==> config.mk <==
export PLATFORM = asap7
export DESIGN_NAME = modulo_sequencer
export DESIGN_NICKNAME = d
export VERILOG_FILES = /design/src/rtl/modulo_sequencer.sv
export SDC_FILE = /design/constraint.sdc
export NUM_CORES = 1
export LEC_CHECK = 0
export BUFFER_PORTS_ARGS = -buffer_cell BUFx2_ASAP7_75t_R
export CAP_MARGIN = 20
export CORE_UTILIZATION = 54
export CORNER = BC
export CTS_BUF_LIST = BUFx8_ASAP7_75t_R BUFx16f_ASAP7_75t_R
export DETAILED_ROUTE_END_ITERATION = 10
export MAX_ROUTING_LAYER = M5
export PLACE_DENSITY_LB_ADDON = 0.3
export SETUP_SLACK_MARGIN = 2.0
export SYNTH_ARGS = -nofsm -noshare
export SYNTH_HDL_FRONTEND = slang
export SYNTH_SLANG_ARGS = --single-unit
==> constraint.sdc <==
# times in ps, capacitances in fF
create_clock -name Clk -period 653 [get_ports Clk]
set_clock_uncertainty 15 [all_clocks]
set_input_delay 65.3 -clock Clk [delete_from_list [all_inputs] [get_ports Clk]]
set_output_delay 65.3 -clock Clk [all_outputs]
set_load 1 [all_outputs]
==> src/rtl/modulo_sequencer.sv <==
// Modulo-N count sequencer: takes a modulus and repetition count over a
// valid/ready handshake, steps 0..N-1 under enable, and reports completion.
module modulo_sequencer #(
   parameter int WIDTH  = 3,
   parameter int REPS_W = 4
) (
   input  logic              Clk,
   input  logic              Reset,
   input  logic              cfg_valid,
   output logic              cfg_ready,
   input  logic [WIDTH:0]    cfg_mod,
   input  logic [REPS_W-1:0] cfg_reps,
   input  logic              enable,
   input  logic              abort,
   output logic [WIDTH-1:0]  count,
   output logic              wrap,
   output logic              Y,
   output logic              busy,
   output logic              done,
   output logic              err,
   output logic [1:0]        dbg_state
);

   // Handshake: a configuration transfers on a rising edge where
   // cfg_valid and cfg_ready are both high; cfg_ready is high only in IDLE.
   typedef enum logic [1:0] {
      ST_IDLE = 2'd0,
      ST_RUN  = 2'd1,
      ST_DONE = 2'd2
   } state_t;

   localparam logic [WIDTH:0] MOD_MIN = (WIDTH+1)'(2);
   localparam logic [WIDTH:0] MOD_MAX = {1'b1, {WIDTH{1'b0}}};

   state_t              r_state;
   state_t              w_state_nxt;
   logic [WIDTH-1:0]    r_count;
   logic [WIDTH:0]      r_mod;
   logic [REPS_W-1:0]   r_reps;
   logic                r_y;
   logic                r_wrap;
   logic                r_err;

   logic                w_cfg_legal;
   logic                w_at_top;

   assign w_cfg_legal = (cfg_mod >= MOD_MIN) && (cfg_mod <= MOD_MAX) &&
                        (cfg_reps != '0);
   // Compare in WIDTH+1 bits so a modulus of 2^WIDTH tops out at all-ones.
   assign w_at_top    = ({1'b0, r_count} == (r_mod - (WIDTH+1)'(1)));

   // State and datapath registers
   always_ff @(posedge Clk) begin
      if (Reset) begin
         r_state <= ST_IDLE;
         r_count <= '0;
         r_mod   <= '0;
         r_reps  <= '0;
         r_y     <= 1'b0;
         r_wrap  <= 1'b0;
         r_err   <= 1'b0;
      end else begin
         r_state <= w_state_nxt;
         r_wrap  <= 1'b0;
         r_err   <= 1'b0;
         case (r_state)
            ST_IDLE: begin
               if (cfg_valid) begin
                  if (w_cfg_legal) begin
                     r_mod   <= cfg_mod;
                     r_reps  <= cfg_reps;
                     r_count <= '0;
                     r_y     <= 1'b0;
                  end else begin
                     r_err <= 1'b1;
                  end
               end
            end
            ST_RUN: begin
               // abort wins over a coincident wrap: no toggle, no decrement
               if (abort) begin
                  r_count <= '0;
               end else if (enable) begin
                  if (w_at_top) begin
                     r_count <= '0;
                     r_wrap  <= 1'b1;
                     r_y     <= ~r_y;
                     r_reps  <= r_reps - REPS_W'(1);
                  end else begin
                     r_count <= r_count + WIDTH'(1);
                  end
               end
            end
            default: begin
               r_count <= '0;
            end
         endcase
      end
   end

   // Next-state logic
   always_comb begin
      w_state_nxt = r_state;
      case (r_state)
         ST_IDLE: begin
            if (cfg_valid && w_cfg_legal) w_state_nxt = ST_RUN;
         end
         ST_RUN: begin
            if (abort)
               w_state_nxt = ST_IDLE;
            else if (enable && w_at_top && (r_reps == REPS_W'(1)))
               w_state_nxt = ST_DONE;
         end
         default: w_state_nxt = ST_IDLE;
      endcase
   end

   // Outputs: registers or pure state decode
   always_comb begin
      cfg_ready = (r_state == ST_IDLE);
      busy      = (r_state == ST_RUN);
      done      = (r_state == ST_DONE);
      count     = r_count;
      wrap      = r_wrap;
      Y         = r_y;
      err       = r_err;
      dbg_state = r_state;
   end

endmodule

# ---- Word level (Yosys, flattened, before mapping)
# Index checks and enable logic that the tools add are counted.
dict set report word_totals {
  ff_bits 16
  wordCells 67
  input_bits 13
  out_inout_bits 11
}
dict set report classes {
  bitwise_logic 5
  muxes 24
  eq_ne 12
  n_addsub 3
  magnitude_cmp 2
  reduce_logical 14
}
# cell count
set op_table {}
lappend op_table {{2-to-1 mux 4 bit} 5}
lappend op_table {{2-to-1 mux 3 bit} 5}
lappend op_table {{one-hot mux 4 bit (2 select lines)} 1}
lappend op_table {{subtractor 4 x 1 -> 4 bit (second input constant)} 2}
lappend op_table {{2-to-1 mux 1 bit} 7}
lappend op_table {{2-to-1 mux 2 bit} 3}
lappend op_table {{inequality test 2 x 1 -> 1 bit (second input constant)} 3}
lappend op_table {{inequality test 2 bit (second input constant)} 3}
lappend op_table {{one-hot mux 3 bit (2 select lines)} 1}
lappend op_table {{AND reduction 3 bit} 2}
lappend op_table {{AND reduction 6 bit} 1}
lappend op_table {{logical AND 1 bit} 5}
lappend op_table {{inverter 1 bit} 5}
lappend op_table {{== test 3 x 4 -> 1 bit} 1}
lappend op_table {{== test 4 x 1 -> 1 bit (second input constant)} 1}
lappend op_table {{greater-or-equal comparator 4 x 2 -> 1 bit (second input constant)} 1}
lappend op_table {{<= comparator 4 bit (second input constant)} 1}
lappend op_table {{one-hot mux 2 bit (2 select lines)} 1}
lappend op_table {{nonzero test 4 bit} 1}
lappend op_table {{OR reduction 4 bit} 1}
lappend op_table {{adder 3 x 1 -> 3 bit (second input constant)} 1}
lappend op_table {{inequality test 3 x 2 -> 1 bit (second input constant)} 1}
lappend op_table {{inequality test 3 bit (second input constant)} 1}
lappend op_table {{OR reduction 3 bit} 1}
lappend op_table {{other kinds (6)} 6}

# ---- Longest topological paths before layout
# Gate-level depths: netlist of run 1.
dict set report depth {
  word_depth 7
  mapped_depth 7
  ltp_nobuf 6
}

# ---- Worst setup path before layout of run 1
# No wires, ideal clock.
dict set report synth_timing {
  kind {input to register}
  startpoint {in cfg_reps[3]}
  endpoint {reg r_reps[3]}
  t_required_ps 627.8
  cell_stages 7
  n_path_buf 1
  arrival_ps 207.8
  setup_time_ps 10.2
  path_slack_ps 420.0
  cell_sequence {OR4x1 -> OA211x2 -> BUFx6f -> AO21x2 -> OA21x2 -> AO21x1 -> OA211x2}
}
dict set report synth_via {
  elab_chain_cells 4
  elab_cells_between_ends 7
  cone_classes {eq/ne (1); mux (3); reduce/logical (3)}
}
# item line_no
set synth_rtl {}
lappend synth_rtl {{start, declared} 12} ;# input logic [REPS_W-1:0] cfg_reps,
lappend synth_rtl {{nonzero test 4 bit} 48} ;# (cfg_reps != '0);
lappend synth_rtl {{logical AND 1 bit} 47} ;# assign w_cfg_legal = (cfg_mod >= MOD_MIN) && (cfg_mod <= MOD_MAX) &&
lappend synth_rtl {{inequality test 2 x 1 -> 1 bit (no source line)} -}
lappend synth_rtl {{AND reduction 6 bit (no source line)} -}
lappend synth_rtl {{end signal, assigned} 71} ;# r_reps <= cfg_reps;
lappend synth_rtl {{end signal, assigned} 88} ;# r_reps <= r_reps - REPS_W'(1);
lappend synth_rtl {{end, declared} 39} ;# logic [REPS_W-1:0] r_reps;
# Parallel ways exist; a longest one is shown, timed or not. The select of a mux whose other input is x is not followed.
# A chain may end at the register's enable or synchronous reset.

# ---- Worst setup path after layout of run 1
dict set report layout_timing {
  startpoint {reg r_state[0] (netlist: dbg_state[0])}
  endpoint {out busy}
}
dict set report layout_via {
  elab_chain_cells 1
}
# item line_no
set layout_rtl {}
lappend layout_rtl {{start, declared} 35} ;# state_t r_state;
lappend layout_rtl {{start signal, assigned} 63} ;# r_state <= w_state_nxt;
lappend layout_rtl {{== test 2 x 1 -> 1 bit} 121} ;# busy = (r_state == ST_RUN);
lappend layout_rtl {{end, declared} 18} ;# output logic busy,
# No other way between the ends.

==> impl_metrics.tcl, run 1 <==
set metrics [dict create \
    grt_max_degree 11 \
    drc 0 \
    setup.reg_to_reg.worst_slack_ps 426 \
    drt_wl_total_um 283 \
    n_antenna_cell 0 \
    outcome "finished clean" \
    end_kind "output port" \
    timing.rr.end "Y$_SDFFE_PP0P_" \
    avgSynthCellArea_um2 0.122 \
    ys_seq_elements 16 \
    arrival_ps 160 \
    hpwlAfterDp_um 225 \
    peakVddDrop_mv 2.93 \
    finalPower_w 0.000106 \
    worst_slew_pin_slew_ps 62.8 \
    postCtsHoldBufs 0 \
    fp.dieH_um 7.18 \
    clk_latency_ps 33 \
    ys.warnings.count 1 \
    cts_tree "built" \
    start_kind "flip-flop" \
    drive_gt1_share_pct 42.4 \
    clk_pin_slew_ps 11 \
    netlist_area_um2 14.5 \
    area_growth_pct 21.6 \
    clockBufferDepth 2 \
    yosys.area.top_type "DFFHQNx1" \
    avgViaCountPerCell 6.41 \
    drtPass1Iterations 2 \
    first_iter_violations 55 \
    synth_compound_area_share_pct 29.4 \
    synth_comb_area_leader "compound AO/OA/AOI/OAI gates" \
    hp-class "in2reg" \
    async_flop_share_pct 0 \
    dp_cells 176 \
    final_cells 180 \
    final-max-slew-violation-count 0 \
    avgRoutedWirePerCell_um 1.57 \
    cp_max_fo 9 \
    syn_nets 132 \
    ant_nets 0 \
    io_buffers 23 \
    synth_area_leaders "DFFHQNx1 32%, OA211x2 8.9%, AO21x1 7.2%, NAND2x1 6.0%, INVx1 5.4%" \
    core_um2 24.9 \
    cts-buffers-inserted 3 \
    setup_viol_count_final 0 \
    cts-root-buf "BUFx8" \
    min_period_ps 240 \
    htreeDepth 1 \
    hp-start "Reset" \
    cts_resized 0 \
    dieArea_um2 51.6 \
    synthAdderAreaFrac_pct 0 \
    reg2reg_from "r_mod[0]$_SDFFE_PP0P_" \
    die-width_um 7.18 \
    slew_headroom_pct 80.4 \
    timing.fmax_ghz 4.17 \
    ys_types 28 \
    whs_path_depth 2 \
    initial_core_util_pct 58.1 \
    num_vias 1154 \
    fin_setup_tns_ps 0 \
    maxCapViolCount 0 \
    worstSetupPathType "reg2out" \
    hold_violations 0 \
    synth.most_common_cell "INVx1" \
    place.gp.congestion 0.539 \
    synthCells 119 \
    ys_seq_area_share_pct 32.2 \
    grt_pass1_wl_um 469 \
    synthSimpleGateAreaFrac_pct 26.9 \
    grt_usage_pct 9.39 \
    grt_pass1_vias 1092 \
    synth-main-ff-cell "DFFHQNx1" \
    netlist_top_cells_count "18 x INVx1, 16 x DFFHQNx1, 12 x AO21x1" \
    synth_top_area_share_pct 32.2 \
    cts_num_sinks 16 \
    rsz0062_at_grt "false" \
    p_leak_nw 10.9 \
    holdPathEnd "r_reps[0]$_SDFFE_PP0P_" \
    nNetsFinal 158 \
    grt_overflow_total 0 \
    row_count 18 \
    powerDensity_nw_per_um2 6010 \
    required_ps 573 \
    io_pins 24 \
    finalCritPeriodShare_pct 36.7 \
    postCtsSetupRepairBufs 0 \
    ff2ff_path_depth 6 \
    synth-xor-area-share_pct 3.32 \
]
-- kinds of logic (layout without fill, tap and decap cells) --
kind of cell / count (synthesis) / in the layout
compound gates: 38 / 38
xor+xnor: 3 / 3
flops: 16 / 16
simple gates: 40 / 40
buf+inv: 22 / 47
-- per-layer routing --
| layer | vias up | wire (µm) | global-route usage, % |
|---|---|---|---|
| M7 | - | 0 | - |
| M3 | 79 | 130 | 13.9 |
| M5 | 0 | 10 | 2.18 |
| M4 | 15 | 34 | 3.61 |
| M1 | 468 | - | - |
| M2 | 592 | 107 | 15.7 |
| M6 | 0 | 0 | - |
-- through the flow --
| stage | cell area (µm²) | hold WS, ps | setup slack, ps | utilization [%] |
|---|---|---|---|---|
| 2_1_floorplan | 14.5 | 30.8 | 420 | - |
| 3_3_place_gp | 16.9 | 33.8 | 407 | 67.9 |
| 3_5_place_dp | 16.9 | 34.1 | 404 | 67.9 |
| 4_1_cts | 17.6 | 30.8 | 413 | 70.7 |
| 5_1_grt | 17.6 | 31.9 | 408 | 70.7 |
| 6_report | 17.6 | 30.8 | 413 | 70.7 |
-- state kept, by name (all words and copies together) (netlist names) --
| name | count |
|---|---|
| dbg_state | 2 |
| wrap | 1 |
| err | 1 |
| r_mod | 4 |
| count | 3 |
| Y | 1 |
| r_reps | 4 |
-- worst max-delay path by stage --
| stage | depth (start not counted) | to | startpoint |
|---|---|---|---|
| after floorplan | 7 | r_reps[3]$_SDFFE_PP0P_ | cfg_reps[3] |
| after global placement | 7 | r_reps[3]$_SDFFE_PP0P_ | cfg_reps[3] |
| after detailed placement | 7 | r_reps[3]$_SDFFE_PP0P_ | cfg_reps[3] |
| after CTS | 4 | busy | dbg_state[0]$_SDFFE_PP0P_ |
| after global routing | 4 | busy | dbg_state[0]$_SDFFE_PP0P_ |
| final | 4 | busy | dbg_state[0]$_SDFFE_PP0P_ |
-- final cells by class --
cell class	instances	area, µm²
tap	36	1.05
clock buffer	4	0.700
inverter	20	0.904
sequential	16	4.67
multi-input combinational	81	8.63
timing repair buffer	23	1.68
fill	149	7.30
-- placed cells by master (no fill, tap or decap), drive strengths merged, types with 3 or more instances in the layout --
master / instances
NOR2: 3
NAND2: 10
OA21: 5
AO21: 14
OR4: 4
AND2: 7
BUF: 27
INV: 20
AND3: 6
OA211: 11
DFFHQN: 16
OR3: 4
AOI21: 3
-- power by group --
part	internal, W	total [W]	leakage, nW	switching, W
clock network	0.0000276	0.0000400	0.609	0.0000124
registers	0.0000401	0.0000427	2.61	0.00000264
logic	0.0000117	0.0000232	7.67	0.0000115
total	0.0000794	0.000106	10.9	0.0000266
-- critical path: stages, from the launching register on --
cell,delay [ps]
DFFHQNx1,48
INVx2,12
NAND2x1,31
INVx2,16
BUFx2,18
Note: power is estimated with default switching activity, not from simulation.
==> inputs of run 2 (changes only) <==
--- a/config.mk
+++ b/config.mk
@@ -7,7 +7,7 @@
 export LEC_CHECK = 0
 export BUFFER_PORTS_ARGS = -buffer_cell BUFx2_ASAP7_75t_R
 export CAP_MARGIN = 20
-export CORE_UTILIZATION = 54
+export CORE_UTILIZATION = 49
 export CORNER = BC
 export CTS_BUF_LIST = BUFx8_ASAP7_75t_R BUFx16f_ASAP7_75t_R
 export DETAILED_ROUTE_END_ITERATION = 10
==> constraint.sdc (replaced) <==
# times in ps, capacitances in fF
create_clock -name Clk -period 210 [get_ports Clk]
set_clock_uncertainty 15 [all_clocks]
set_input_delay 21 -clock Clk [delete_from_list [all_inputs] [get_ports Clk]]
set_output_delay 21 -clock Clk [all_outputs]
set_load 1 [all_outputs]
==> impl_metrics.tcl, run 2 (same netlist as run 1, synthesis figures left out) <==
set metrics [dict create \
    timing.fmax_ghz 4.80 \
    core_um2 27.7 \
    required_ps 220 \
    cts_tree "built" \
    place.gp.congestion 0.533 \
    cp_max_fo 4 \
    cts-root-buf "BUFx8" \
    dieArea_um2 55.3 \
    final_cell_mix "30 x BUFx2, 19 x INVx1, 15 x DFFHQNx1" \
    initial_core_util_pct 52.3 \
    clockBufferDepth 2 \
    ant_nets 0 \
    grt_pass1_wl_um 503 \
    drive_gt1_share_pct 49.4 \
    powerDensity_nw_per_um2 16700 \
    utilization_pct 69.6 \
    n_antenna_cell 0 \
    first_iter_violations 27 \
    finalCritPeriodShare_pct 99.2 \
    fill_cells 154 \
    slew_headroom_pct 84.7 \
    htreeDepth 1 \
    die-width_um 7.44 \
    area_growth_pct 33.0 \
    cts-buffers-inserted 3 \
    hpwlAfterDp_um 230 \
    worstSetupPathType "reg2reg" \
    rsz0062_at_grt "true" \
    fp.dieH_um 7.44 \
    io_buffers 23 \
    worst_slew_pin_slew_ps 49.0 \
    final_common_cell "BUFx2" \
    row_count 19 \
    hold_violations 0 \
    num_vias 1271 \
    grt_usage_pct 8.86 \
    min_period_ps 208 \
    outcome "finished clean" \
    avgRoutedWirePerCell_um 1.54 \
    drt_wl_total_um 311 \
    avgViaCountPerCell 6.29 \
    peakVddDrop_mv 9.68 \
    drtPass1Iterations 3 \
    p_leak_nw 12.7 \
    fin_setup_tns_ps 0 \
    cts_resized 0 \
    end_kind "flip-flop" \
    maxCapViolCount 0 \
    nNetsFinal 178 \
    final-max-slew-violation-count 0 \
    cts_num_sinks 16 \
    clk_latency_ps 33 \
    clk_pin_slew_ps 10 \
    hp-class "in2reg" \
    grt_overflow_total 0 \
    arrival_ps 218 \
    grt_max_degree 11 \
    start_kind "flip-flop" \
    io_pins 24 \
    setup_viol_count_final 0 \
    drc 0 \
    grt_pass1_vias 1195 \
]
==> run 2: cell count changes in the layout (fill, tap and decap cells not counted), sizes merged <==
cell  before  now
INV       20   21
BUF       27   46
==> run 2: power by group <==
group / total, W / leakage [nW] / internal, W / switching [W]
Combinational: 0.0000846 / 9.60 / 0.0000454 / 0.0000392
Clock: 0.000104 / 0.473 / 0.0000658 / 0.0000386
Sequential: 0.000133 / 2.66 / 0.000125 / 0.00000796
Total: 0.000322 / 12.7 / 0.000236 / 0.0000858
==> run 2: worst max-delay path, cell delays in order, from the launching register on <==
cell	delay, ps
DFFHQNx1	48
AND2x4	20
OR4x1	21
OA211x2	31
OAI21x1	16
BUFx6f	16
AO21x1	12
OA211x2	19
==> run 2: worst paths after layout <==
| kind | start | endpoint | slack, ps | cells past startpoint |
|---|---|---|---|---|
| setup / recovery | r_mod[1]$_SDFFE_PP0P_ | r_reps[3]$_SDFFE_PP0P_ | 2 | 7 |
| hold / removal | Reset | r_reps[2]$_SDFFE_PP0P_ | 0.5 | 3 |
| setup reg to reg | r_mod[1]$_SDFFE_PP0P_ | r_reps[3]$_SDFFE_PP0P_ | 2 | 7 |
| hold reg to reg | r_reps[2]$_SDFFE_PP0P_ | r_reps[2]$_SDFFE_PP0P_ | 37 | 1 |
==> run 2: metal layers <==
layer	share of wire, %	global-route usage (%)	vias up	wire, µm
M7	0	-	-	0
M5	3.2	2.44	0	10
M6	0	-	0	0
M3	49	14.0	97	151
M4	12	1.96	15	36
M1	-	-	508	-
M2	36	14.6	651	113
==> run 2: timing repair <==
item,4_1_cts,5_1_grt
setup endpoints to repair,3,5
hold endpoints to repair,10,0
pin swaps,3,2
setup buffers,1,2
hold buffers,7,0
==> run 2: area by class of cell <==
class	count	area, µm²	share of cell area (%)
clock buffers	3	0.525	2.72
clock inverters	1	0.0437	0.227
inverters	20	0.904	4.69
multi-input cells	81	8.63	44.8
flip-flops and latches	16	4.68	24.3
well taps	38	1.11	5.75
repair buffers	43	3.38	17.5
==> run 2: metrics by stage <==
| step | total power (W) | hold WS, ps | worst slack (ps) | cell area (µm²) | std cells |
|---|---|---|---|---|---|
| final | 0.000322 | 0.514 | 1.65 | 19.3 | 202 |
| after global routing | 0.000329 | 1.99 | -1.80 | 19.3 | 202 |
| after CTS | 0.000320 | 0.222 | 1.46 | 19.1 | 200 |
| after detailed placement | 0.000213 | 22.5 | -4.73 | 17.9 | 188 |
| after global placement | 0.000212 | 21.9 | -0.811 | 17.9 | 188 |
| after floorplan | 0.000195 | 6.88 | -8.08 | 14.5 | 119 |
==> inputs of run 3 (changes only) <==
--- a/config.mk
+++ b/config.mk
@@ -9,11 +9,10 @@
 export CAP_MARGIN = 20
 export CORE_UTILIZATION = 49
 export CORNER = BC
-export CTS_BUF_LIST = BUFx8_ASAP7_75t_R BUFx16f_ASAP7_75t_R
 export DETAILED_ROUTE_END_ITERATION = 10
 export MAX_ROUTING_LAYER = M5
 export PLACE_DENSITY_LB_ADDON = 0.3
-export SETUP_SLACK_MARGIN = 2.0
+export SETUP_SLACK_MARGIN = 40.0
 export SYNTH_ARGS = -nofsm -noshare
 export SYNTH_HDL_FRONTEND = slang
 export SYNTH_SLANG_ARGS = --single-unit
==> impl_metrics.tcl, run 3 (same netlist as run 1, synthesis figures left out) <==
set metrics [dict create \
    powerDensity_nw_per_um2 14700 \
    htreeDepth 1 \
    cp-startpoint "r_mod[0]$_SDFFE_PP0P_" \
    worstSetupPathType "reg2reg" \
    power.switching_w 0.0000849 \
    num_vias 1228 \
    reg2reg_from "r_mod[0]$_SDFFE_PP0P_" \
    fill_cells 155 \
    avgRoutedWirePerCell_um 1.41 \
    seq_power_share_pct 45.6 \
    finalCritPeriodShare_pct 99.1 \
    min_period_ps 208 \
    cts-root-buf "BUFx2" \
    place.gp.congestion 0.540 \
    combPwrFrac_pct 30.7 \
    clockBufferDepth 2 \
    drive_gt1_share_pct 53.0 \
    end_kind "flip-flop" \
    grt_pass1_wl_um 494 \
    p_leak_nw 13.1 \
    cts-buffers-inserted 3 \
    slew_headroom_pct 86.2 \
    peakVddDrop_mv 9.62 \
    finalPower_w 0.000288 \
    dieArea_um2 55.3 \
    avgViaCountPerCell 5.96 \
    cts_tree "built" \
    cts_num_sinks 16 \
    initial_core_util_pct 52.3 \
    sw_frac_of_total_pct 29.5 \
    cp_max_fo 5 \
    final_common_cell "BUFx2" \
    die-width_um 7.44 \
    start_kind "flip-flop" \
    internal_power_w 0.000203 \
    required_ps 220 \
    fp.dieH_um 7.44 \
    timing.fmax_ghz 4.81 \
    row_count 19 \
    grt_pass1_vias 1183 \
    arrival_ps 218 \
    drtPass1Iterations 2 \
    first_iter_violations 56 \
    rsz0062_at_grt "true" \
    outcome "finished clean" \
    drt_wl_total_um 291 \
    dp_cells 188 \
    io_buffers 23 \
    final-max-slew-violation-count 0 \
    nNetsFinal 182 \
    maxCapViolCount 0 \
    setup.reg_to_reg.worst_slack_ps 2 \
    n_antenna_cell 0 \
    clk_latency_ps 33 \
    grt_overflow_total 0 \
    setup_viol_count_final 0 \
    io_pins 24 \
    grt_max_degree 11 \
    hpwlAfterDp_um 228 \
    drc 0 \
    area_growth_pct 35.0 \
    final_cell_mix "33 x BUFx2, 18 x INVx1, 16 x BUFx3" \
    hp-class "in2reg" \
    ant_nets 0 \
    p_clk_share_pct 23.7 \
    core_um2 27.7 \
    hp-start "cfg_reps[0]" \
    hold_violations 0 \
    final_cells 206 \
    clk_pin_slew_ps 22 \
    grt_usage_pct 8.69 \
    worst_slew_pin_slew_ps 44.0 \
]
==> run 3: power by group through the flow <==
stage	clock network (W)	logic, W	registers (W)
3_3_place_gp	0	0.0000766	0.000136
6_report	0.0000681	0.0000886	0.000131
4_1_cts	0.0000692	0.0000857	0.000131
2_1_floorplan	0	0.0000596	0.000135
5_1_grt	0.0000723	0.0000922	0.000132
3_5_place_dp	0	0.0000775	0.000136
==> run 3: worst paths after layout <==
kind              cells after the start                     end
setup / recovery                      6          Y$_SDFFE_PP0P_
hold / removal                        4  r_reps[0]$_SDFFE_PP0P_
setup reg to reg                      6          Y$_SDFFE_PP0P_
hold reg to reg                       1  r_reps[2]$_SDFFE_PP0P_
==> run 3: what timing repair did <==
action                     CTS  global route
pin swaps                   11            13
hold endpoints to repair    11             0
setup endpoints to repair   14            14
resized for setup            3             2
gates cloned                 0             0
setup buffers                4             2
hold buffers                 8             0
==> run 3: area by class of cell <==
type | count | area, µm² | share of cell area [%]
well taps | 38 | 1.11 | 5.66
multi-input cells | 81 | 8.81 | 45.0
repair buffers | 47 | 3.73 | 19.1
inverters | 20 | 0.904 | 4.62
clock buffers | 4 | 0.335 | 1.71
flip-flops and latches | 16 | 4.68 | 23.9
==> run 3: routing by layer <==
| layer | up-vias | global-route usage, % | wire (µm) |
|---|---|---|---|
| M2 | 618 | 14.4 | 115 |
| M5 | 0 | 1.70 | 10 |
| M3 | 77 | 13.8 | 139 |
| M6 | 0 | - | 0 |
| M7 | - | - | 0 |
| M4 | 17 | 2.54 | 25 |
| M1 | 516 | - | - |
==> run 3: per-stage QoR <==
step / setup WS (ps) / instance area, µm² / hold WS (ps) / util (%) / setup TNS (ps)
final: 1.97 / 19.6 / 0.998 / 70.6 / 0
after global routing: -2.54 / 19.6 / 0.788 / 70.6 / -7.02
after CTS: 1.87 / 19.3 / 0.661 / 69.7 / 0
after detailed placement: -3.61 / 17.9 / 22.5 / 64.5 / -8.02
after global placement: -0.828 / 17.9 / 22.3 / 64.5 / -1.28
after floorplan: -8.08 / 14.5 / 6.88 / - / -8.25
==> run 3: critical path, cell delays in order, from the launching register on <==
cell,delay [ps]
DFFHQNx2,51
AND2x4,19
OR4x1,22
OA211x2,31
OAI21x1,18
AND5x1,31
AO21x2,13
